Note: the PDK is modified. The flow below ran on ASAP7 with modified .lib files, in which the cells' delays, pin capacitances and power were randomly rescaled. The results are therefore not those of the original ASAP7. The other PDK files (.lef, .gds, wire RC) are unchanged.

--- src/rtl/alg_pkg.sv ---
// alg_pkg: shared constants and types for the ECG acquisition path.
//   SYSTEM_CLK / ACQUISITION_RATE set the sample tick divider (ACQ_DIV).
//   DATA_WIDTH sets the sample width. CTR_WIDTH sets the sample counter width.
//   ADC_TIMEOUT is the longest wait, in cycles, from adc_req to adc_valid.
package alg_pkg;

  localparam int SYSTEM_CLK       = 100_000_000;
  localparam int ACQUISITION_RATE = 360;
  localparam int DATA_WIDTH       = 11;
  localparam int CTR_WIDTH        = 22;
  localparam int ADC_TIMEOUT      = 1024;

  localparam int ACQ_DIV   = SYSTEM_CLK / ACQUISITION_RATE;
  localparam int ACQ_DIV_W = $clog2(ACQ_DIV);

  typedef enum logic {
    ECG_SRC_UART = 1'b0,
    ECG_SRC_ADC  = 1'b1
  } ecg_src_t;

  // Samples are offset binary. Nothing in this path changes them.
  typedef logic [DATA_WIDTH-1:0] ecg_sample_t;
  typedef logic [CTR_WIDTH-1:0]  sample_num_t;

  typedef enum logic [1:0] {
    IDLE,
    UART_RUN,
    WAIT_TICK,
    ADC_WAIT
  } acq_state_t;

endpackage

--- src/rtl/ecg_acq_sched_if.sv ---
// ecg_acq_sched_if: groups the signals between the scheduler and the ADC,
// the UART receiver and the input FIFO.
//   master : scheduler side. It drives adc_req, uart_ready, fifo_wr and fifo_wdata.
//   slave  : ADC/UART/FIFO side. It drives adc_valid, adc_data, uart_valid,
//            uart_data and fifo_full.
interface ecg_acq_sched_if;
  import alg_pkg::*;

  logic        adc_req;
  logic        adc_valid;
  ecg_sample_t adc_data;
  logic        uart_valid;
  logic        uart_ready;
  ecg_sample_t uart_data;
  logic        fifo_full;
  logic        fifo_wr;
  ecg_sample_t fifo_wdata;

  modport master (
    output adc_req, uart_ready, fifo_wr, fifo_wdata,
    input  adc_valid, adc_data, uart_valid, uart_data, fifo_full
  );

  modport slave (
    input  adc_req, uart_ready, fifo_wr, fifo_wdata,
    output adc_valid, adc_data, uart_valid, uart_data, fifo_full
  );

endinterface

--- src/rtl/acq_tick_gen.sv ---
// acq_tick_gen: free-running divider that produces a registered one-cycle tick.
//   clk, rst_n : system clock and asynchronous active-low reset
//   en_i       : count enable
//   clr_i      : synchronous clear. It has priority over en_i.
//   tick_o     : high for one cycle after the count reaches DIV-1
// The count starts at 0 after a clear. The first tick therefore arrives
// DIV cycles after counting begins.
module acq_tick_gen #(
  parameter int DIV = 10,
  parameter int W   = $clog2(DIV)
) (
  input  logic clk,
  input  logic rst_n,
  input  logic en_i,
  input  logic clr_i,
  output logic tick_o
);

  logic [W-1:0] cnt_q, cnt_d;
  logic         tick_q, tick_d;

  always_comb begin
    cnt_d  = cnt_q;
    tick_d = 1'b0;
    if (clr_i) begin
      cnt_d = '0;
    end else if (en_i) begin
      if (cnt_q == W'(DIV - 1)) begin
        cnt_d  = '0;
        tick_d = 1'b1;
      end else begin
        cnt_d = cnt_q + 1'b1;
      end
    end
  end

  always_ff @(posedge clk or negedge rst_n) begin
    if (!rst_n) begin
      cnt_q  <= '0;
      tick_q <= 1'b0;
    end else begin
      cnt_q  <= cnt_d;
      tick_q <= tick_d;
    end
  end

  assign tick_o = tick_q;

endmodule

--- src/rtl/ecg_acq_sched.sv ---
// ecg_acq_sched: acquisition scheduler that feeds the input sample FIFO.
//   clk, rst_n  : system clock and asynchronous active-low reset
//   en          : acquisition enable
//   src_sel     : source select (0 = UART, 1 = ADC). It is latched only while idle.
//   err_clr     : clears the sticky ovf and tmo flags
//   bus         : ADC request/response, UART valid/ready and FIFO write signals
//   sample_num  : acquired-sample count. It wraps at 2^CTR_WIDTH.
//   ovf, tmo    : sticky flags. ovf = sample dropped because the FIFO was full.
//                 tmo = ADC did not answer in time.
//   busy        : high whenever the FSM is not IDLE
//
// state     | meaning
// ----------+--------------------------------------------------------
// IDLE      | disabled; latch src_sel each cycle; tick counter held at 0
// UART_RUN  | forward UART samples, at most one write every 2 cycles
// WAIT_TICK | wait for the sample tick, then pulse adc_req
// ADC_WAIT  | wait up to ADC_TIMEOUT cycles for adc_valid
module ecg_acq_sched import alg_pkg::*; #(
  parameter int SYSTEM_CLK       = alg_pkg::SYSTEM_CLK,
  parameter int ACQUISITION_RATE = alg_pkg::ACQUISITION_RATE,
  parameter int ADC_TIMEOUT      = alg_pkg::ADC_TIMEOUT
) (
  input  logic                clk,
  input  logic                rst_n,
  input  logic                en,
  input  logic                src_sel,
  input  logic                err_clr,
  ecg_acq_sched_if.master     bus,
  output sample_num_t         sample_num,
  output logic                ovf,
  output logic                tmo,
  output logic                busy
);

  localparam int DIV   = SYSTEM_CLK / ACQUISITION_RATE;
  localparam int DIV_W = $clog2(DIV);
  localparam int TMO_W = $clog2(ADC_TIMEOUT + 1);

  // The ADC wait must finish before the next tick, or that tick would be lost.
  generate
    if (!(ADC_TIMEOUT < DIV - 2)) begin : g_bad_timeout
      $error("ecg_acq_sched: ADC_TIMEOUT must be less than DIV-2");
    end
  endgenerate

  acq_state_t  state_q, state_d;
  ecg_src_t    src_q, src_d;
  logic [TMO_W-1:0] wait_q, wait_d;
  sample_num_t sample_num_q, sample_num_d;
  logic        ovf_q, ovf_d, tmo_q, tmo_d;
  logic        ovf_set, tmo_set;
  logic        fifo_wr_q, fifo_wr_d;
  ecg_sample_t wdata_q, wdata_d;
  logic        adc_req_c, uart_ready_c;
  logic        tick, tick_en, tick_clr;

  assign tick_en  = (state_q == WAIT_TICK) || (state_q == ADC_WAIT);
  assign tick_clr = !en || (state_q == IDLE);

  acq_tick_gen #(.DIV(DIV), .W(DIV_W)) u_tick (
    .clk    (clk),
    .rst_n  (rst_n),
    .en_i   (tick_en),
    .clr_i  (tick_clr),
    .tick_o (tick)
  );

  always_comb begin
    state_d      = state_q;
    src_d        = src_q;
    wait_d       = wait_q;
    sample_num_d = sample_num_q;
    ovf_set      = 1'b0;
    tmo_set      = 1'b0;
    fifo_wr_d    = 1'b0;
    wdata_d      = wdata_q;
    adc_req_c    = 1'b0;
    uart_ready_c = 1'b0;

    case (state_q)
      IDLE: begin
        src_d = ecg_src_t'(src_sel);
        if (en) state_d = (src_q == ECG_SRC_ADC) ? WAIT_TICK : UART_RUN;
      end
      UART_RUN: begin
        // Blocking ready in the write cycle gives the FIFO one cycle to update full.
        uart_ready_c = en && !bus.fifo_full && !fifo_wr_q;
        if (!en) begin
          state_d = IDLE;
        end else if (uart_ready_c && bus.uart_valid) begin
          fifo_wr_d    = 1'b1;
          wdata_d      = bus.uart_data;
          sample_num_d = sample_num_q + 1'b1;
        end
      end
      WAIT_TICK: begin
        if (!en) begin
          state_d = IDLE;
        end else if (tick) begin
          adc_req_c    = 1'b1;
          wait_d       = '0;
          sample_num_d = sample_num_q + 1'b1;
          state_d      = ADC_WAIT;
        end
      end
      ADC_WAIT: begin
        if (!en) begin
          state_d = IDLE;
        end else if (bus.adc_valid) begin
          if (bus.fifo_full) begin
            ovf_set = 1'b1;
          end else begin
            fifo_wr_d = 1'b1;
            wdata_d   = bus.adc_data;
          end
          state_d = WAIT_TICK;
        end else if (wait_q == TMO_W'(ADC_TIMEOUT - 1)) begin
          tmo_set = 1'b1;
          state_d = WAIT_TICK;
        end else begin
          wait_d = wait_q + 1'b1;
        end
      end
      default: state_d = IDLE;
    endcase

    // A new error in the same cycle as err_clr keeps the flag set.
    ovf_d = ovf_set || (ovf_q && !err_clr);
    tmo_d = tmo_set || (tmo_q && !err_clr);
  end

  always_ff @(posedge clk or negedge rst_n) begin
    if (!rst_n) begin
      state_q      <= IDLE;
      src_q        <= ECG_SRC_UART;
      wait_q       <= '0;
      sample_num_q <= '0;
      ovf_q        <= 1'b0;
      tmo_q        <= 1'b0;
      fifo_wr_q    <= 1'b0;
      wdata_q      <= '0;
    end else begin
      state_q      <= state_d;
      src_q        <= src_d;
      wait_q       <= wait_d;
      sample_num_q <= sample_num_d;
      ovf_q        <= ovf_d;
      tmo_q        <= tmo_d;
      fifo_wr_q    <= fifo_wr_d;
      wdata_q      <= wdata_d;
    end
  end

  assign bus.adc_req    = adc_req_c;
  assign bus.uart_ready = uart_ready_c;
  assign bus.fifo_wr    = fifo_wr_q;
  assign bus.fifo_wdata = wdata_q;
  assign sample_num     = sample_num_q;
  assign ovf            = ovf_q;
  assign tmo            = tmo_q;
  assign busy           = (state_q != IDLE);

endmodule

--- src/flat_wrapper.sv ---
// flat-port wrapper written by rule: the top's interface ports become plain ports
module ecg_acq_sched_flat import alg_pkg::*;
#(
  parameter int SYSTEM_CLK       = alg_pkg::SYSTEM_CLK,
  parameter int ACQUISITION_RATE = alg_pkg::ACQUISITION_RATE,
  parameter int ADC_TIMEOUT      = alg_pkg::ADC_TIMEOUT
)
  (clk, rst_n, en, src_sel, err_clr, sample_num, ovf, tmo, busy, bus_adc_req, bus_uart_ready, bus_fifo_wr, bus_fifo_wdata, bus_adc_valid, bus_adc_data, bus_uart_valid, bus_uart_data, bus_fifo_full);
  ecg_acq_sched_if bus_i ();
  input  logic clk;
  input  logic rst_n;
  input  logic en;
  input  logic src_sel;
  input  logic err_clr;
  output sample_num_t sample_num;
  output logic ovf;
  output logic tmo;
  output logic busy;
  output wire logic [$bits(bus_i.adc_req)-1:0] bus_adc_req;
  output wire logic [$bits(bus_i.uart_ready)-1:0] bus_uart_ready;
  output wire logic [$bits(bus_i.fifo_wr)-1:0] bus_fifo_wr;
  output wire logic [$bits(bus_i.fifo_wdata)-1:0] bus_fifo_wdata;
  input wire logic [$bits(bus_i.adc_valid)-1:0] bus_adc_valid;
  input wire logic [$bits(bus_i.adc_data)-1:0] bus_adc_data;
  input wire logic [$bits(bus_i.uart_valid)-1:0] bus_uart_valid;
  input wire logic [$bits(bus_i.uart_data)-1:0] bus_uart_data;
  input wire logic [$bits(bus_i.fifo_full)-1:0] bus_fifo_full;
  assign bus_adc_req = bus_i.adc_req;
  assign bus_uart_ready = bus_i.uart_ready;
  assign bus_fifo_wr = bus_i.fifo_wr;
  assign bus_fifo_wdata = bus_i.fifo_wdata;
  assign bus_i.adc_valid = bus_adc_valid;
  assign bus_i.adc_data = bus_adc_data;
  assign bus_i.uart_valid = bus_uart_valid;
  assign bus_i.uart_data = bus_uart_data;
  assign bus_i.fifo_full = bus_fifo_full;
  ecg_acq_sched #(.SYSTEM_CLK(SYSTEM_CLK), .ACQUISITION_RATE(ACQUISITION_RATE), .ADC_TIMEOUT(ADC_TIMEOUT)) u_core (.clk(clk), .rst_n(rst_n), .en(en), .src_sel(src_sel), .err_clr(err_clr), .bus(bus_i), .sample_num(sample_num), .ovf(ovf), .tmo(tmo), .busy(busy));
endmodule
--- config.mk ---
export PLATFORM = asap7
export DESIGN_NAME = ecg_acq_sched_flat
export DESIGN_NICKNAME = d
export VERILOG_FILES = /design/src/rtl/alg_pkg.sv /design/src/rtl/ecg_acq_sched_if.sv /design/src/rtl/acq_tick_gen.sv /design/src/rtl/ecg_acq_sched.sv /design/src/flat_wrapper.sv
export SDC_FILE = /design/constraint.sdc
export NUM_CORES = 1
export LEC_CHECK = 0
export ABC_CLOCK_PERIOD_IN_PS = 475
export BUFFER_PORTS_ARGS = -buffer_cell BUFx2_ASAP7_75t_R
export CORE_MARGIN = 1
export CORE_UTILIZATION = 35
export CORNER = WC
export DETAILED_ROUTE_END_ITERATION = 16
export GPL_TIMING_DRIVEN = 0
export SLEW_MARGIN = 20
export SYNTH_ARGS = -nofsm -noshare
export SYNTH_HDL_FRONTEND = slang
export SYNTH_SLANG_ARGS = --single-unit
export WC_NLDM_LIB_FILES = /design/modified/asap7sc7p5t_AO_RVT_SS_nldm_211120.lib /design/modified/asap7sc7p5t_INVBUF_RVT_SS_nldm_220122.lib /design/modified/asap7sc7p5t_OA_RVT_SS_nldm_211120.lib /design/modified/asap7sc7p5t_SIMPLE_RVT_SS_nldm_211120.lib /design/modified/asap7sc7p5t_SEQ_RVT_SS_nldm_220123.lib
--- constraint.sdc ---
# times in ps, capacitances in fF
create_clock -name clk -period 475 [get_ports clk]
set_input_delay 71.25 -clock clk [delete_from_list [all_inputs] [get_ports clk]]
set_output_delay 71.25 -clock clk [all_outputs]
set_load 2 [all_outputs]
--- asap7_excerpts/config.mk ---
# Excerpt of asap7/config.mk
# The design's config.mk overrides what is set with ?=.
export DONT_USE_CELLS          = *x1p*_ASAP7* *xp*_ASAP7*
export DONT_USE_CELLS          += SDF* ICG*
export IO_PLACER_H             ?= M4
export IO_PLACER_V             ?= M5
export PLACE_DENSITY ?= 0.60
export MIN_ROUTING_LAYER       ?= M2
export MIN_CLK_ROUTING_LAYER   ?= M4
export MAX_ROUTING_LAYER       ?= M7
--- asap7_excerpts/tech.lef ---
# Excerpt of asap7/lef/asap7_tech_1x_201209.lef
LAYER M2
  TYPE ROUTING ;
  DIRECTION HORIZONTAL ;
  WIDTH 0.018 ;
  PITCH 0.045 0.036 ;
END M2
LAYER M3
  TYPE ROUTING ;
  DIRECTION VERTICAL ;
  PITCH 0.036 ;
  WIDTH 0.018 ;
END M3
LAYER M4
  TYPE ROUTING ;
  DIRECTION HORIZONTAL ;
  PITCH 0.048 ;
  WIDTH 0.024 ;
END M4
LAYER M5
  TYPE ROUTING ;
  DIRECTION VERTICAL ;
  PITCH 0.048 ;
  WIDTH 0.024 ;
END M5
LAYER M6
  TYPE ROUTING ;
  DIRECTION HORIZONTAL ;
  PITCH 0.064 ;
  WIDTH 0.032 ;
END M6
LAYER M7
  TYPE ROUTING ;
  DIRECTION VERTICAL ;
  PITCH 0.064 ;
  WIDTH 0.032 ;
  TYPE ROUTING ;
  DIRECTION VERTICAL ;
END M7
# Excerpt of asap7/lef/asap7sc7p5t_28_R_1x_220121a.lef
SITE asap7sc7p5t
  CLASS CORE ;
  SIZE 0.054 BY 0.270 ;
END asap7sc7p5t
--- asap7_excerpts/setRC.tcl ---
# Excerpt of asap7/setRC.tcl
# Resistance in kohm and capacitance in fF, per um of wire. Final timing uses extracted values instead.
set_layer_rc -layer M2 -resistance 4.62311E-02 -capacitance 1.84542E-01
set_layer_rc -layer M3 -resistance 3.63251E-02 -capacitance 1.53955E-01
set_layer_rc -layer M4 -resistance 2.03083E-02 -capacitance 1.89434E-01
set_layer_rc -layer M5 -resistance 1.93005E-02 -capacitance 1.71593E-01
set_layer_rc -layer M6 -resistance 1.18619E-02 -capacitance 1.76146E-01
set_layer_rc -layer M7 -resistance 1.25311E-02 -capacitance 1.47030E-01
set_wire_rc -signal -resistance 3.23151E-02 -capacitance 1.73323E-01
set_wire_rc -clock -resistance 5.13971E-02 -capacitance 1.44549E-01
--- asap7_excerpts/modified/cells.lib ---
/* modified .lib: these are not the original PDK's values */
/* An excerpt, not the whole library; the values are the modified ones that the flow read. It holds,
   for a selection of cell families, the type with the most instances after synthesis of run 1. It
   also covers part of the worst setup path after layout of run 1. Some of that path's arcs have
   their delay table, with only the index points near the path's slews and loads. Where several
   tables fit an arc's edges, the slowest sets its delay; tables that set no delay on this path are
   left out. Further tables are examples, with their first few index points only. All files have the
   units and conditions of the first. Everything else is left out. */
/* /design/modified/asap7sc7p5t_AO_RVT_SS_nldm_211120.lib (modified) */
library (asap7sc7p5t_AO_RVT_SS_nldm_211120) {
  delay_model : table_lookup;
  capacitive_load_unit (1,ff);
  leakage_power_unit : "1pW";
  time_unit : "1ps";
  voltage_unit : "1V";
  input_threshold_pct_fall : 50;
  input_threshold_pct_rise : 50;
  nom_voltage : 0.63;
  output_threshold_pct_fall : 50;
  output_threshold_pct_rise : 50;
  slew_lower_threshold_pct_fall : 10;
  slew_lower_threshold_pct_rise : 10;
  slew_upper_threshold_pct_fall : 90;
  slew_upper_threshold_pct_rise : 90;
  lu_table_template (delay_template_7x7_x1) {
    variable_1 : input_net_transition;
    variable_2 : total_output_net_capacitance;
  }
  cell (AO21x1_ASAP7_75t_R) {
    area : 0.08748;
    leakage_power () {
      value : 1451.97;
    }
    pin (Y) {
      direction : output;
      function : "(A1 * A2) + (B)";
      max_capacitance : 46.08;
      timing () {
        related_pin : "A1";
        timing_sense : positive_unate;
        timing_type : combinational;
        cell_rise (delay_template_7x7_x1) {
          index_1 ("5, 10");
          index_2 ("0.72, 1.44, 2.88");
          values ( \
            "14.4729, 17.5527, 23.2268", \
            "15.2136, 18.2951, 23.9684" \
          );
        }
      }
    }
    pin (A1) {
      direction : input;
      capacitance : 0.576247;
    }
    pin (A2) {
      direction : input;
      capacitance : 0.591642;
    }
    pin (B) {
      direction : input;
      capacitance : 0.592638;
    }
  }
}
/* /design/modified/asap7sc7p5t_INVBUF_RVT_SS_nldm_220122.lib (modified) */
library (asap7sc7p5t_INVBUF_RVT_SS_nldm_211120) {
  lu_table_template (delay_template_7x7_x1) {
    variable_1 : input_net_transition;
    variable_2 : total_output_net_capacitance;
  }
  power_lut_template (power_template_7x7_x1) {
    variable_1 : input_transition_time;
    variable_2 : total_output_net_capacitance;
  }
  cell (BUFx2_ASAP7_75t_R) {
    area : 0.0729;
    leakage_power () {
      value : 3639.79;
    }
    pin (Y) {
      direction : output;
      function : "A";
      max_capacitance : 92.16;
      timing () {
        related_pin : "A";
        timing_sense : positive_unate;
        timing_type : combinational;
        cell_rise (delay_template_7x7_x1) {
          index_1 ("5, 10");
          index_2 ("1.44, 2.88, 5.76");
          values ( \
            "14.8883, 18.1199, 24.0129", \
            "16.0456, 19.2916, 25.1239" \
          );
        }
      }
    }
    pin (A) {
      direction : input;
      capacitance : 0.48624;
    }
  }
  cell (INVx1_ASAP7_75t_R) {
    area : 0.04374;
    leakage_power () {
      value : 1117.31;
    }
    pin (Y) {
      direction : output;
      function : "!A";
      max_capacitance : 46.08;
      timing () {
        related_pin : "A";
        timing_sense : negative_unate;
        timing_type : combinational;
        cell_rise (delay_template_7x7_x1) {
          index_1 ("5, 10");
          index_2 ("0.72, 1.44");
          values ( \
            "6.45842, 9.50515", \
            "7.60858, 10.6763" \
          );
        }
      }
      internal_power () {
        related_pin : "A";
        rise_power (power_template_7x7_x1) {
          index_1 ("5, 10, 20");
          index_2 ("0.72, 1.44");
          values ( \
            "0.0613622, 0.0623094", \
            "0.0596081, 0.0609583", \
            "0.0575981, 0.0585316" \
          );
        }
      }
    }
    pin (A) {
      direction : input;
      capacitance : 0.572978;
    }
  }
}
/* /design/modified/asap7sc7p5t_OA_RVT_SS_nldm_211120.lib (modified) */
library (asap7sc7p5t_OA_RVT_SS_nldm_211120) {
  lu_table_template (delay_template_7x7_x1) {
    variable_1 : input_net_transition;
    variable_2 : total_output_net_capacitance;
  }
  cell (OA21x2_ASAP7_75t_R) {
    area : 0.10206;
    leakage_power () {
      value : 3593.78;
    }
    pin (Y) {
      direction : output;
      function : "(A1 * B) + (A2 * B)";
      max_capacitance : 92.16;
      timing () {
        related_pin : "A1";
        timing_sense : positive_unate;
        timing_type : combinational;
        cell_rise (delay_template_7x7_x1) {
          index_1 ("5, 10");
          index_2 ("1.44, 2.88");
          values ( \
            "25.0638, 29.8796", \
            "26.3346, 31.157" \
          );
        }
      }
    }
    pin (A1) {
      direction : input;
      capacitance : 0.446314;
    }
    pin (A2) {
      direction : input;
      capacitance : 0.472344;
    }
    pin (B) {
      direction : input;
      capacitance : 0.462499;
    }
  }
}
/* /design/modified/asap7sc7p5t_SIMPLE_RVT_SS_nldm_211120.lib (modified) */
library (asap7sc7p5t_SIMPLE_RVT_SS_nldm_211120) {
  lu_table_template (delay_template_7x7_x1) {
    variable_1 : input_net_transition;
    variable_2 : total_output_net_capacitance;
  }
  power_lut_template (power_template_7x7_x1) {
    variable_1 : input_transition_time;
    variable_2 : total_output_net_capacitance;
  }
  cell (AND2x2_ASAP7_75t_R) {
    area : 0.08748;
    leakage_power () {
      value : 4065.23;
    }
    pin (Y) {
      direction : output;
      function : "(A * B)";
      max_capacitance : 92.16;
      timing () {
        related_pin : "B";
        timing_sense : positive_unate;
        timing_type : combinational;
        cell_rise (delay_template_7x7_x1) {
          index_1 ("10, 20");
          index_2 ("1.44, 2.88, 5.76");
          values ( \
            "16.8961, 20.1349, 25.8236", \
            "18.7316, 21.9615, 27.6701" \
          );
        }
      }
    }
    pin (A) {
      direction : input;
      capacitance : 0.384847;
    }
    pin (B) {
      direction : input;
      capacitance : 0.421734;
    }
  }
  cell (NAND2x1_ASAP7_75t_R) {
    area : 0.08748;
    leakage_power () {
      value : 1397.26;
    }
    pin (Y) {
      direction : output;
      function : "(!A) + (!B)";
      max_capacitance : 46.08;
      timing () {
        related_pin : "A";
        timing_sense : negative_unate;
        timing_type : combinational;
        cell_rise (delay_template_7x7_x1) {
          index_1 ("5, 10");
          index_2 ("0.72, 1.44, 2.88");
          values ( \
            "10.8693, 14.3158, 21.0635", \
            "12.0632, 15.5393, 22.315" \
          );
        }
      }
    }
    pin (A) {
      direction : input;
      capacitance : 1.10063;
    }
    pin (B) {
      direction : input;
      capacitance : 1.10009;
    }
  }
  cell (NOR2x1_ASAP7_75t_R) {
    area : 0.08748;
    leakage_power () {
      value : 1298.43;
    }
    pin (Y) {
      direction : output;
      function : "(!A * !B)";
      max_capacitance : 46.08;
      timing () {
        related_pin : "A";
        timing_sense : negative_unate;
        timing_type : combinational;
        cell_rise (delay_template_7x7_x1) {
          index_1 ("5, 10, 20");
          index_2 ("0.72, 1.44, 2.88");
          values ( \
            "12.4108, 16.5494, 24.7362", \
            "13.8634, 18.0326, 26.2531", \
            "16.378, 20.5784, 28.8489" \
          );
        }
      }
    }
    pin (A) {
      direction : input;
      capacitance : 1.06243;
    }
    pin (B) {
      direction : input;
      capacitance : 1.07989;
    }
  }
  cell (OR4x1_ASAP7_75t_R) {
    area : 0.10206;
    leakage_power () {
      value : 908.996;
    }
    pin (Y) {
      direction : output;
      function : "(A) + (B) + (C) + (D)";
      max_capacitance : 46.08;
      timing () {
        related_pin : "B";
        timing_sense : positive_unate;
        timing_type : combinational;
        cell_fall (delay_template_7x7_x1) {
          index_1 ("40, 80, 160");
          index_2 ("2.88, 5.76");
          values ( \
            "60.5702, 73.7944", \
            "66.9412, 80.1826", \
            "76.4731, 90.2133" \
          );
        }
      }
    }
    pin (A) {
      direction : input;
      capacitance : 0.709105;
    }
    pin (B) {
      direction : input;
      capacitance : 0.652646;
    }
    pin (C) {
      direction : input;
      capacitance : 0.647492;
    }
    pin (D) {
      direction : input;
      capacitance : 0.671931;
    }
  }
  cell (TIEHIx1_ASAP7_75t_R) {
    area : 0.04374;
    leakage_power () {
      value : 1.11723;
    }
    pin (H) {
      direction : output;
      function : "1";
    }
  }
  cell (XNOR2x2_ASAP7_75t_R) {
    area : 0.16038;
    leakage_power () {
      value : 5280.74;
    }
    pin (Y) {
      direction : output;
      function : "(A * B) + (!A * !B)";
      max_capacitance : 92.16;
      internal_power () {
        related_pin : "B";
        when : "!A";
        rise_power (power_template_7x7_x1) {
          index_1 ("5, 10");
          index_2 ("1.44, 2.88, 5.76");
          values ( \
            "0.352974, 0.35801, 0.362885", \
            "0.349744, 0.354674, 0.359568" \
          );
        }
      }
    }
    pin (A) {
      direction : input;
      capacitance : 0.830016;
    }
    pin (B) {
      direction : input;
      capacitance : 0.790088;
    }
  }
  cell (XOR2x2_ASAP7_75t_R) {
    area : 0.16038;
    pin (Y) {
      direction : output;
      function : "(A * !B) + (!A * B)";
      max_capacitance : 92.16;
      timing () {
        related_pin : "B";
        timing_sense : negative_unate;
        timing_type : combinational;
        when : "A";
        cell_rise (delay_template_7x7_x1) {
          index_1 ("20, 40");
          index_2 ("1.44, 2.88, 5.76");
          values ( \
            "48.4954, 53.9401, 63.3128", \
            "54.5393, 59.9689, 69.3573" \
          );
        }
      }
    }
    pin (A) {
      direction : input;
      capacitance : 0.779475;
    }
    pin (B) {
      direction : input;
      capacitance : 0.829064;
    }
  }
}
/* /design/modified/asap7sc7p5t_SEQ_RVT_SS_nldm_220123.lib (modified) */
library (asap7sc7p5t_SEQ_RVT_SS_nldm_220123) {
  lu_table_template (delay_template_7x7) {
    variable_1 : input_net_transition;
    variable_2 : total_output_net_capacitance;
  }
  power_lut_template (passive_power_template_7x1) {
    variable_1 : input_transition_time;
  }
  cell (DFFASRHQNx1_ASAP7_75t_R) {
    area : 0.37908;
    leakage_power () {
      value : 6687.33;
    }
    pin (QN) {
      direction : output;
      function : "IQN";
      max_capacitance : 46.08;
      timing () {
        related_pin : "CLK";
        timing_sense : non_unate;
        timing_type : rising_edge;
        cell_fall (delay_template_7x7) {
          index_1 ("20, 40, 80");
          index_2 ("1.44, 2.88, 5.76, 11.52");
          values ( \
            "79.0407, 90.8294, 107.882, 135.008", \
            "84.7712, 96.568, 113.609, 140.764", \
            "93.9444, 105.742, 122.8, 149.959" \
          );
        }
      }
    }
    pin (CLK) {
      direction : input;
      capacitance : 0.494739;
      internal_power () {
        when : "(!D * !RESETN * !SETN * !QN)";
        rise_power (passive_power_template_7x1) {
          index_1 ("5, 10, 20");
          values ( \
            "0.201655, 0.200161, 0.197796" \
          );
        }
      }
    }
    pin (D) {
      direction : input;
      capacitance : 0.601705;
    }
    pin (RESETN) {
      direction : input;
      capacitance : 0.802588;
    }
    pin (SETN) {
      direction : input;
      capacitance : 1.17011;
    }
    ff (IQN,IQNN) {
      clear : "!SETN";
      clocked_on : "CLK";
      next_state : "!D";
      preset : "!RESETN";
    }
  }
}
(results with the modified .lib)
Use of the excerpt's cells after synthesis of run 1
instances and area
  cell              count  total area (um2)
  DFFASRHQNx1       70     26.536
  INVx1             57     2.493
  OR4x1             24     2.449
  AND2x2            22     1.925
  AO21x1            20     1.750
  XNOR2x2           18     2.887
  OA21x2            18     1.837
  BUFx2             16     1.166
  NAND2x1           11     0.962
  NOR2x1            11     0.962
  XOR2x2            6      0.962
  TIEHIx1           1      0.044
  other types (18)  117    12.174
  all cells         391    56.148

Slew, load and delay along the final worst setup path of run 1
Loads are pin plus wire capacitance. Wire resistance can move a delay away from a plain table lookup.

launch
  kind = flip-flop to flip-flop
  clock arrival at the launching flip-flop = 53.8 ps

arcs
  cell         timing arc  transitions   wire delay to the input (ps)  slew at the input (ps)  output load (fF)  arc delay (ps)  arrival at the output (ps)
  DFFASRHQNx1  CLK to QN   rise to fall  0.0                           22.0                    4.70              101.9           155.7
  OR5x1        C to Y      fall to fall  0.5                           67.5                    4.02              81.4            237.6
  OR4x1        B to Y      fall to fall  0.6                           49.8                    4.31              68.5            306.7
  OR4x1        C to Y      fall to fall  0.5                           48.2                    1.34              54.4            361.6
  XOR2x2       B to Y      fall to rise  0.0                           23.0                    0.56              46.1            407.7
  AND2x2       B to Y      rise to rise  0.0                           12.6                    0.86              16.1            423.8

end of the path
  data arrival time = 423.9 ps
  data required time = 503.9 ps
  path slack = 80.0 ps

(results with the modified .lib)
==> results of run 1 <==
==> cells by family (layout without fill, tap and decap cells) <==
kind of cell / after synthesis / in the layout
flip-flops: 70 / 70
XOR/XNOR: 26 / 26
other: 1 / 70
AND/OR/NAND/NOR: 142 / 142
AO/OA/AOI/OAI: 74 / 74
buffers and inverters: 78 / 163
==> metal layers <==
metal  share of wire, %  vias up
M5                  4.1        0
M4                  7.9       44
M1                    -     1551
M7                    0        -
M3                   48      201
M2                   40     2308
M6                    0        0
==> layout make-up <==
cell class,instances,area [µm²]
plain buffers,19,1.49
clock buffers,13,1.68
clock inverters,2,0.146
fillers,813,87.7
inverters,59,2.62
multi-input cells,242,25.5
flip-flops and latches,70,26.5
well taps,92,2.68
tie cells,70,3.06
repair buffers,70,5.61
==> report_power, final <==
part	switching, mW	internal, mW	leakage, nW
Clock	0.0522	0.0396	61.1
Combinational	0.0943	0.0600	751
Sequential	0.0175	0.135	261
==> metrics by stage <==
| step | util (%) | std cells | power [mW] | cell area (µm²) |
|---|---|---|---|---|
| 4_1_cts | 44.1 | 637 | 0.402 | 69.3 |
| 3_5_place_dp | 43.0 | 622 | 0.310 | 67.5 |
| 2_1_floorplan | - | 460 | 0.267 | 59.2 |
| 3_3_place_gp | 42.6 | 620 | 0.308 | 66.8 |
| 6_report | 44.1 | 637 | 0.400 | 69.3 |
| 5_1_grt | 44.1 | 637 | 0.419 | 69.3 |
==> registers in the layout (all words and copies together) (netlist names) <==
| register | count |
|---|---|
| u_core.tmo | 1 |
| u_core.ovf | 1 |
| u_core.bus.fifo_wr | 1 |
| u_core.wait_q | 11 |
| u_core.u_tick.cnt_q | 19 |
| u_core.src_q | 1 |
| u_core.u_tick.tick_o | 1 |
| u_core.sample_num | 22 |
| u_core.state_q | 2 |
| u_core.bus.fifo_wdata | 11 |
==> worst paths after layout <==
kind                                                       end                               start  slack [ps]  cells after the start
min                        u_core.u_tick.cnt_q[13]$_DFFE_PN0P_                               rst_n          13                      1
min in group clk                          u_core.tmo$_DFF_PN0_                             err_clr          33                      3
max reg2reg                u_core.u_tick.cnt_q[18]$_DFFE_PN0P_  u_core.u_tick.cnt_q[1]$_DFFE_PN0P_          80                      5
min reg2reg                               u_core.ovf$_DFF_PN0_                u_core.ovf$_DFF_PN0_          71                      2
max in group asynchronous     u_core.sample_num[8]$_DFFE_PN0P_                               rst_n         380                      3
max                        u_core.u_tick.cnt_q[18]$_DFFE_PN0P_  u_core.u_tick.cnt_q[1]$_DFFE_PN0P_          80                      5
==> cells in the final DEF (no fill, tap or decap), types with 17 or more instances in the layout <==
cell type	Yosys	final
OR2x2	22	22
OA21x2	18	18
BUFx2	16	83
TIEHIx1	1	70
INVx1	57	57
OR3x1	23	23
AND2x2	22	22
DFFASRHQNx1	70	70
AO21x1	20	20
AND3x1	17	17
XNOR2x2	18	18
OR4x1	24	24
==> impl_table.tex, run 1 <==
\begin{tabular}{lr}
\hline
Metric & Value \\
\hline
\multicolumn{2}{l}{\textbf{Setup path}} \\
\quad Critical path startpoint category & flip-flop \\
\quad Cell breakdown of the critical path & OR5x1 > OR4x1 > OR4x1 > XOR2x2 > AND2x2 \\
\quad Type of the setup path with the least slack & flip-flop to flip-flop \\
\quad Max stage delay cell, worst path & DFFASRHQNx1 \\
\quad CP max FO & 6 \\
\quad Required time of the critical path & $\sim$500 ps \\
\quad Crit path arrival time & approximately 420 ps \\
\quad Buffers plus inverters on the worst setup path & 0 \\
\quad Critical path's largest stage delay & $\sim$100 ps \\
\quad Worst path top cell family by delay & simple AND/OR/NAND/NOR gates \\
\quad Cell with the most instances on the worst path & OR4x1 \\
\quad Crit end category & flip-flop \\
\multicolumn{2}{l}{\textbf{Yosys}} \\
\quad Compound-gate portion of the synthesized area & between 10\% and 20\% \\
\quad Register area share after synthesis & between 40\% and 50\% \\
\quad Fraction of the mapped netlist area in adder cells & 0\% \\
\quad Register bit count reported by yosys & 70 \\
\quad Top flip-flop cell by instance count after synthesis & DFFASRHQNx1 \\
\quad Synth top area cells & DFFASRHQNx1, XNOR2x2, INVx1 \\
\quad Cell count after synthesis & about 400 \\
\quad Largest family of logic cells by synthesized area & simple AND/OR/NAND/NOR gates \\
\quad Post-synth top area share & a little under half \\
\quad Post-synthesis area per instance & around 0.14 µm² \\
\quad Netlist cell types & 30 \\
\quad Simple-gate portion of the synthesized area & about 23\% \\
\quad Biggest area consumer among synthesized cells & DFFASRHQNx1 \\
\quad Synth warn & 1 \\
\quad Leading post-synthesis cells by instance count & DFFASRHQNx1, INVx1, OR4x1, OR3x1 \\
\quad Cell area after technology mapping & roughly 56 µm² \\
\quad FFs w/ async S/R, synth & 100\% \\
\quad Most repeated cell in the gate-level netlist after synthesis & DFFASRHQNx1 \\
\quad Xor and xnor fraction of the mapped netlist area & 7.48\% \\
\multicolumn{2}{l}{\textbf{GRT}} \\
\quad Global routing's busiest layer & M2 \\
\quad M2 Track Usage GR & around 15\% \\
\quad Pin count of the biggest net entering global routing & 30 \\
\quad Global-route M4 utilization & 2.05\% \\
\quad Via count of the first global-routing pass & approximately 4000 \\
\quad Total routing resource utilization after global routing & just under 7\% \\
\quad First-pass GRT wire length & 1.85 mm \\
\quad Global routing usage on M3 & a little over an eighth \\
\quad Total gr overflow & 0 \\
\multicolumn{2}{l}{\textbf{Timing}} \\
\quad RSZ-0062 raised after global routing & false \\
\quad Highest Clock Rate & approximately 2500 MHz \\
\quad Slack of the critical path & between 80 and 90 ps \\
\quad Worst-case headroom to the max-slew limit & approximately three quarters \\
\quad Min cycle time layout & 395 ps \\
\quad Setup-violating endpoint count in the final report & 0 \\
\quad Share of the clock period used by the worst path & about 83\% \\
\quad Aggregate negative setup slack & 0 ps \\
\quad Final hold slack & 12.8 ps \\
\quad Slew @ Worst Pin & slightly below 80 ps \\
\quad Final Hold Viols & 0 \\
\quad Largest clock skew in the final design & about 3.4 ps \\
\quad Number of pins exceeding their max-slew limit in the final report & 0 \\
\multicolumn{2}{l}{\textbf{Clocking}} \\
\quad Clock Root Buffer & BUFx4 \\
\quad Total CTS buffers & 9 \\
\quad Clk sink count & 70 \\
\quad Hold bufs inserted after CTS & 0 \\
\quad Clock insertion delay at the later pin of the skew report & 54 ps \\
\quad Clock tree from TritonCTS & built \\
\quad Reg clk slew, reported paths & about 22 ps \\
\quad Post-CTS repair timing setup buffer count & 0 \\
\quad Resized cells post-CTS & 0 \\
\quad Deepest clock path buffer count & 2 \\
\quad Max H-tree Level & 3 \\
\multicolumn{2}{l}{\textbf{Layout}} \\
\quad Share of post-route cells with drive strength above 1 & approximately 36\% \\
\quad N\_diodes & 0 \\
\quad Synth-to-Final Area Change & 23.4\% \\
\quad Total Nets Final & 571 \\
\multicolumn{2}{l}{\textbf{Route}} \\
\quad First-pass iteration count of the detailed router & 2 \\
\quad Wirelength per Cell & 1.80 µm \\
\quad Vias per inst & about 6.4 \\
\quad DRC violation count after routing & 0 \\
\quad Total wire length after detailed routing & $\sim$1.1 mm \\
\quad WL M4 & $\sim$90 µm \\
\quad Amount of wire on M3 after detailed routing & between 500 and 600 µm \\
\quad Antenna Nets Post-Route & 0 \\
\quad First-iteration detailed-routing DRC count & 64 \\
\quad Wire length the detailed router placed on M2 & between 400 and 500 µm \\
\quad Vias post-DR & around 4000 \\
\multicolumn{2}{l}{\textbf{Die}} \\
\quad Core footprint & 157 µm² \\
\quad Initial Util & 35.8\% \\
\quad Chip width & $\sim$15 µm \\
\quad Num ports & just under 70 \\
\quad Die Height & approximately 15 µm \\
\quad Die area & 215 µm² \\
\quad Placement Rows & 46 \\
\multicolumn{2}{l}{\textbf{Placement}} \\
\quad Estimated wirelength of the detail-placed design & around 850 µm \\
\quad \# port buffers & just under 70 \\
\quad Routability Congestion & 0.527 \\
\quad Pre-CTS setup slack & about 86 ps \\
\multicolumn{2}{l}{\textbf{Power}} \\
\quad Worst-case vdd ir drop & between 1.5 and 2 mV \\
\quad Leak Pwr & 1070 nW \\
\quad Ratio of total power to cell area & 5770 nW/µm² \\
\multicolumn{2}{l}{\textbf{Status}} \\
\quad Outcome & complete, no violations \\
\multicolumn{2}{l}{\textbf{Worst hold path}} \\
\quad Path category of the worst min-delay check & input port to async pin \\
\multicolumn{2}{l}{\textbf{Run}} \\
\quad Maxcap violations & 0 \\
\hline
\end{tabular}
(Power assumes the default switching activity.)
==> inputs of run 2 (changes only) <==
- ABC_CLOCK_PERIOD_IN_PS: 475 -> 325
- clock period: 475 -> 325 ps (I/O delays scaled with it)
(results with the modified .lib)
==> run 2 against run 1 <==
Net effect: the run now ends with setup timing unresolved; worst setup slack worse by 100 ps; sequential share of layout area shrank 2.8 points; global-route usage grew 0.44 points; critical path type unchanged; non-clock buffer count is 50 higher; sequential power is 42% higher; maximum frequency grew 14%.
==> impl_table.tex, run 2 (synthesis results as in run 1) <==
\begin{tabular}{lr}
\hline
Metric & Value \\
\hline
\multicolumn{2}{l}{\textbf{GRT}} \\
\quad Via count of the first global-routing pass & a little under 4000 \\
\quad Total routing resource utilization after global routing & 7.16\% \\
\quad Pin count of the biggest net entering global routing & 28 \\
\quad Total gr overflow & 0 \\
\quad First-pass GRT wire length & 1.96 mm \\
\multicolumn{2}{l}{\textbf{Setup path}} \\
\quad Critical path's largest stage delay & between 80 and 90 ps \\
\quad R2R depth & 6 \\
\quad Critical path startpoint category & flip-flop \\
\quad Worst path top cell family by delay & simple AND/OR/NAND/NOR gates \\
\quad Type of the setup path with the least slack & flip-flop to flip-flop \\
\quad Crit end category & flip-flop \\
\quad Required time of the critical path & about 350 ps \\
\quad Crit Reg-Reg Endpoint & u\_core.u\_tick.cnt\_q[12]\$\_DFFE\_PN0P\_ \\
\quad Cell breakdown of the critical path & OR5x1 > OR4x1 > BUFx3 > OR3x1 > XOR2x2 > AND2x2 \\
\quad CP max FO & 3 \\
\quad Launch point of the worst reg-to-reg path & u\_core.u\_tick.cnt\_q[3]\$\_DFFE\_PN0P\_ \\
\quad Reg-to-reg slack, setup & -22 ps \\
\quad Buffers plus inverters on the worst setup path & 1 \\
\quad Max stage delay cell, worst path & DFFASRHQNx1 \\
\quad Crit path arrival time & approximately 380 ps \\
\multicolumn{2}{l}{\textbf{Status}} \\
\quad Failing checks & setup timing \\
\quad Outcome & finished, violations left \\
\multicolumn{2}{l}{\textbf{Timing}} \\
\quad Share of the clock period used by the worst path & 107\% \\
\quad Largest clock skew in the final design & about 4.1 ps \\
\quad Slew @ Worst Pin & between 80 and 90 ps \\
\quad Number of pins exceeding their max-slew limit in the final report & 0 \\
\quad Final Hold Viols & 0 \\
\quad Highest Clock Rate & around 2900 MHz \\
\quad RSZ-0062 raised after global routing & true \\
\quad Min cycle time layout & $\sim$350 ps \\
\quad Slack of the critical path & -22.3 ps \\
\quad Setup-violating endpoint count in the final report & 9 \\
\quad Worst-case headroom to the max-slew limit & between 70 and 80\% \\
\multicolumn{2}{l}{\textbf{Placement}} \\
\quad Estimated wirelength of the detail-placed design & between 800 and 900 µm \\
\quad \# port buffers & between 60 and 70 \\
\quad Routability Congestion & 0.556 \\
\quad Post-DP Area & 67.6 µm² \\
\multicolumn{2}{l}{\textbf{Layout}} \\
\quad Most frequent cells in the layout & BUFx2, DFFASRHQNx1, TIEHIx1 \\
\quad Share of post-route cells with drive strength above 1 & between 40 and 50\% \\
\quad Area taken by multi-input logic gates & 25.5 µm² \\
\quad Total Nets Final & 621 \\
\quad Number of fill cells in the layout & 803 \\
\quad Synth-to-Final Area Change & 33.0\% \\
\quad N\_diodes & 0 \\
\quad Flip-flop count of the largest register after layout & 22 \\
\quad Most common cell after layout, fill and taps aside & BUFx2 \\
\quad Post-layout utilization of the core & a little under half \\
\quad Final cell area excluding filler cells & around 75 µm² \\
\quad Sequential Area & about 27 µm² \\
\multicolumn{2}{l}{\textbf{Power}} \\
\quad Internal power summed over all cells & 0.373 mW \\
\quad Worst-case vdd ir drop & 2.18 mV \\
\quad Post-layout power & 0.621 mW \\
\quad Switching power & between 0.2 and 0.25 mW \\
\quad Portion of total power attributed to the clock network & between 20\% and 30\% \\
\quad Leak Pwr & 1340 nW \\
\quad Ratio of total power to cell area & a little over 8000 nW/µm² \\
\quad Proportion of power drawn by combinational gates & 41.8\% \\
\quad Portion of total power attributed to sequential cells & a little over a third \\
\quad Switching share of total power & 39.7\% \\
\multicolumn{2}{l}{\textbf{Route}} \\
\quad Vias post-DR & between 4000 and 5000 \\
\quad Vias per inst & between 6 and 7 \\
\quad Wirelength per Cell & roughly 1.8 µm \\
\quad DRC violation count after routing & 0 \\
\quad Total wire length after detailed routing & 1.24 mm \\
\quad Antenna Nets Post-Route & 0 \\
\quad First-iteration detailed-routing DRC count & roughly 130 \\
\quad First-pass iteration count of the detailed router & 4 \\
\multicolumn{2}{l}{\textbf{Clocking}} \\
\quad Clock insertion delay at the later pin of the skew report & $\sim$55 ps \\
\quad Clk sink count & 70 \\
\quad Max H-tree Level & 3 \\
\quad Clock tree from TritonCTS & built \\
\quad Reg clk slew, reported paths & approximately 23 ps \\
\quad Clock Root Buffer & BUFx4 \\
\quad Deepest clock path buffer count & 2 \\
\quad Total CTS buffers & 9 \\
\multicolumn{2}{l}{\textbf{Die}} \\
\quad Num ports & between 60 and 70 \\
\quad Initial Util & between 30\% and 40\% \\
\quad Die area & between 200 and 250 µm² \\
\quad Core footprint & roughly 160 µm² \\
\quad Chip width & around 15 µm \\
\quad Die Height & 14.7 µm \\
\quad Placement Rows & 46 \\
\multicolumn{2}{l}{\textbf{Worst hold path}} \\
\quad Path category of the worst min-delay check & input port to async pin \\
\multicolumn{2}{l}{\textbf{Run}} \\
\quad Maxcap violations & 0 \\
\hline
\end{tabular}
## run 2: cell count changes in the layout (fill, tap and decap cells not counted), moves of 2 or more
cell / before / now
BUFx12f: 2 / 4
OR4x2: 0 / 2
BUFx3: 3 / 47
BUFx6f: 1 / 9
OR4x1: 24 / 22
BUFx2: 83 / 79
## run 2: layout make-up
class	instances	share of cell area, %
buffer	18	2.32
clock buffer	14	2.58
clock inverter	1	0.0976
inverter	59	3.53
multi-input combinational	242	34.2
sequential	70	35.5
tap	92	3.59
tie	70	4.10
timing repair buffer	121	14.0
## run 2: how the worst max path moves through the flow
stage,start,to,slack (ps),depth (start not counted)
finish,u_core.u_tick.cnt_q[3]$_DFFE_PN0P_,u_core.u_tick.cnt_q[12]$_DFFE_PN0P_,-22,6
global route,u_core.u_tick.cnt_q[3]$_DFFE_PN0P_,u_core.u_tick.cnt_q[12]$_DFFE_PN0P_,-32,6
CTS,u_core.u_tick.cnt_q[0]$_DFFE_PN0P_,u_core.u_tick.cnt_q[12]$_DFFE_PN0P_,-32,7
detailed placement,u_core.u_tick.cnt_q[3]$_DFFE_PN0P_,u_core.u_tick.cnt_q[18]$_DFFE_PN0P_,-63,5
global placement,u_core.u_tick.cnt_q[3]$_DFFE_PN0P_,u_core.u_tick.cnt_q[18]$_DFFE_PN0P_,-63,5
floorplan,u_core.u_tick.cnt_q[3]$_DFFE_PN0P_,u_core.u_tick.cnt_q[18]$_DFFE_PN0P_,-44,5
## run 2: power groups by stage
| stage | registers (mW) | clock network [mW] | logic, mW |
|---|---|---|---|
| global route | 0.220 | 0.154 | 0.276 |
| floorplan | 0.222 | 0 | 0.168 |
| detailed placement | 0.226 | 0 | 0.227 |
| CTS | 0.218 | 0.147 | 0.258 |
| global placement | 0.226 | 0 | 0.224 |
| finish | 0.218 | 0.144 | 0.259 |
## run 2: layer usage
layer / GRT usage (%) / wire [µm]
M2: 17.0 / 480
M3: 13.3 / 580
M4: 2.35 / 130
M5: 2.60 / 46
M6: 0 / 0
M7: 0 / 0
## run 2: repair_timing
item                                    4_1_cts  5_1_grt
hold buffers                                  1        0
pin swaps                                    20       30
endpoints found under the setup margin       40       25
setup buffers                                40       11
resized for setup                            15        3
endpoints found under the hold margin        22        0
## run 2: worst register-to-register path, stage delays in order (launching register included)
cell	delay, ps
DFFASRHQNx1	82
OR5x1	68
OR4x1	55
BUFx3	21
OR3x1	37
XOR2x2	45
AND2x2	16
## run 2: per-stage QoR
step,setup TNS (ps),hold slack (ps),instances,setup WS [ps]
2_1_floorplan,-177,25.3,460,-44.5
3_3_place_gp,-673,71.8,620,-62.7
3_5_place_dp,-723,58.8,622,-63.5
4_1_cts,-146,8.45,678,-31.7
5_1_grt,-213,6.19,687,-31.7
6_report,-114,8.97,687,-22.3
==> inputs of run 3 (changes only) <==
- CORE_ASPECT_RATIO: unset -> 1.1
(results with the modified .lib)
==> run 3 against run 2 <==
Net effect: register-to-register slack got worse by 2 ps; combinational power about the same; cell area fell by 1.4%; cell count decreased by 0.15%; the flow still finishes with violations (setup timing).
==> impl_table.tex, run 3 (synthesis results as in run 1) <==
\begin{tabular}{lr}
\hline
Metric & Value \\
\hline
\multicolumn{2}{l}{\textbf{Layout}} \\
\quad Synth-to-Final Area Change & 31.1\% \\
\quad N\_diodes & 0 \\
\quad Final cell area excluding filler cells & roughly 74 µm² \\
\quad Number of fill cells in the layout & slightly above 800 \\
\quad Sequential Area & 26.5 µm² \\
\quad Most common cell after layout, fill and taps aside & BUFx2 \\
\quad Area taken by multi-input logic gates & $\sim$26 µm² \\
\quad Total Nets Final & between 600 and 700 \\
\quad Flip-flop count of the largest register after layout & 22 \\
\quad Most frequent cells in the layout & BUFx2, DFFASRHQNx1, TIEHIx1 \\
\quad Post-layout utilization of the core & 47.2\% \\
\quad Share of post-route cells with drive strength above 1 & a little over two fifths \\
\quad Final non-filler cell total & a little under 700 \\
\multicolumn{2}{l}{\textbf{Setup path}} \\
\quad R2R depth & 6 \\
\quad Launch point of the worst reg-to-reg path & u\_core.u\_tick.cnt\_q[3]\$\_DFFE\_PN0P\_ \\
\quad Required time of the critical path & about 360 ps \\
\quad Crit end category & flip-flop \\
\quad Type of the setup path with the least slack & flip-flop to flip-flop \\
\quad Crit Reg-Reg Endpoint & u\_core.u\_tick.cnt\_q[12]\$\_DFFE\_PN0P\_ \\
\quad Critical path startpoint category & flip-flop \\
\quad Crit path arrival time & 381 ps \\
\quad Worst setup endpoint & u\_core.u\_tick.cnt\_q[12]\$\_DFFE\_PN0P\_ \\
\quad CP max FO & 3 \\
\quad First element of the critical path & u\_core.u\_tick.cnt\_q[3]\$\_DFFE\_PN0P\_ \\
\quad Reg-to-reg slack, setup & -24 ps \\
\multicolumn{2}{l}{\textbf{Clocking}} \\
\quad Clock insertion delay at the later pin of the skew report & approximately 56 ps \\
\quad Total CTS buffers & 9 \\
\quad Clk sink count & 70 \\
\quad Max H-tree Level & 3 \\
\quad Clock Root Buffer & BUFx4 \\
\quad Clock tree from TritonCTS & built \\
\quad Reg clk slew, reported paths & roughly 24 ps \\
\quad Deepest clock path buffer count & 2 \\
\multicolumn{2}{l}{\textbf{Route}} \\
\quad First-pass iteration count of the detailed router & 3 \\
\quad Total wire length after detailed routing & 1.17 mm \\
\quad Antenna Nets Post-Route & 0 \\
\quad Vias per inst & 6.32 \\
\quad Wirelength per Cell & 1.71 µm \\
\quad Vias post-DR & 4333 \\
\quad DRC violation count after routing & 0 \\
\quad First-iteration detailed-routing DRC count & $\sim$110 \\
\multicolumn{2}{l}{\textbf{Die}} \\
\quad Placement Rows & 48 \\
\quad Die area & between 200 and 250 µm² \\
\quad Core footprint & roughly 160 µm² \\
\quad Initial Util & $\sim$36\% \\
\quad Chip width & roughly 14 µm \\
\quad Die Height & 15.3 µm \\
\quad Num ports & a little under 70 \\
\multicolumn{2}{l}{\textbf{Placement}} \\
\quad Estimated wirelength of the detail-placed design & around 850 µm \\
\quad Placed insts & between 600 and 700 \\
\quad \# port buffers & slightly below 70 \\
\quad Post-DP Area & between 60 and 70 µm² \\
\quad Routability Congestion & roughly 0.55 \\
\multicolumn{2}{l}{\textbf{GRT}} \\
\quad Total gr overflow & 0 \\
\quad Total routing resource utilization after global routing & under 10\% \\
\quad Via count of the first global-routing pass & approximately 4000 \\
\quad Pin count of the biggest net entering global routing & 27 \\
\quad First-pass GRT wire length & around 1.9 mm \\
\multicolumn{2}{l}{\textbf{Power}} \\
\quad Worst-case vdd ir drop & between 2 and 2.5 mV \\
\quad Post-layout power & approximately 0.60 mW \\
\quad Leak Pwr & 1270 nW \\
\quad Ratio of total power to cell area & roughly 8000 nW/µm² \\
\multicolumn{2}{l}{\textbf{Timing}} \\
\quad Final Hold Viols & 0 \\
\quad Largest clock skew in the final design & 4.45 ps \\
\quad Aggregate negative setup slack & -101 ps \\
\quad RSZ-0062 raised after global routing & true \\
\quad Highest Clock Rate & 2860 MHz \\
\quad Number of pins exceeding their max-slew limit in the final report & 0 \\
\quad Slack of the critical path & -24.4 ps \\
\quad Min cycle time layout & around 350 ps \\
\quad Worst-case headroom to the max-slew limit & 70.1\% \\
\quad Setup-violating endpoint count in the final report & 11 \\
\quad Share of the clock period used by the worst path & 107\% \\
\quad Slew @ Worst Pin & about 96 ps \\
\multicolumn{2}{l}{\textbf{Status}} \\
\quad Failing checks & setup timing \\
\quad Outcome & finished, violations left \\
\multicolumn{2}{l}{\textbf{Run}} \\
\quad Maxcap violations & 0 \\
\multicolumn{2}{l}{\textbf{Worst hold path}} \\
\quad Path category of the worst min-delay check & input port to async pin \\
\hline
\end{tabular}
[run 3: worst min path at each step]
stage | slack, ps | endpoint
floorplan | 25 | u_core.bus.fifo_wdata[0]$_DFFE_PN0P_
finish | 5 | u_core.sample_num[12]$_DFFE_PN0P_
global route | 6 | u_core.sample_num[8]$_DFFE_PN0P_
global placement | 70 | u_core.tmo$_DFF_PN0_
CTS | 8 | u_core.sample_num[12]$_DFFE_PN0P_
detailed placement | 60 | u_core.sample_num[11]$_DFFE_PN0P_
[run 3: area by class of cell]
cell class	instances	share of cell area, %
Sequential cell	70	36.0
Multi-Input combinational cell	242	34.7
Timing Repair Buffer	116	13.5
Tie cell	70	4.16
Tap cell	96	3.80
Inverter	59	3.58
Buffer	17	2.00
Clock buffer	11	1.56
Clock inverter	5	0.634
[run 3: layer usage]
| metal | GRT usage (%) | routed length [µm] | up-vias |
|---|---|---|---|
| M7 | 0 | 0 | - |
| M6 | 0 | 2 | 0 |
| M5 | 2.62 | 51 | 2 |
| M4 | 2.04 | 87 | 49 |
| M3 | 13.2 | 576 | 214 |
| M2 | 15.6 | 456 | 2428 |
| M1 | - | - | 1640 |
[run 3: per-stage QoR]
| step | hold WS [ps] | setup WS [ps] |
|---|---|---|
| after global routing | 5.53 | -35.3 |
| after global placement | 70.1 | -62.7 |
| after detailed placement | 60.3 | -63.3 |
| final | 5.24 | -24.4 |
| after CTS | 8.42 | -26.7 |
| after floorplan | 25.3 | -44.5 |
[run 3: power by group]
| part | internal (mW) | switching (mW) |
|---|---|---|
| Sequential | 0.198 | 0.0200 |
| Clock | 0.0421 | 0.0816 |
| Combinational | 0.108 | 0.148 |
[run 3: what timing repair did]
action,CTS,global route
resized for setup,11,6
endpoints found under the setup margin,39,27
hold endpoints to repair,25,0
pin swaps,22,29
hold buffers,1,0
setup buffers,33,14
[run 3: critical path, cell delays in order, from the launching register on]
cell and delay, ps:
DFFASRHQNx1 82, OR5x1 71, OR4x1 54, BUFx3 20
OR3x1 38, XOR2x2 45, AND2x2 16
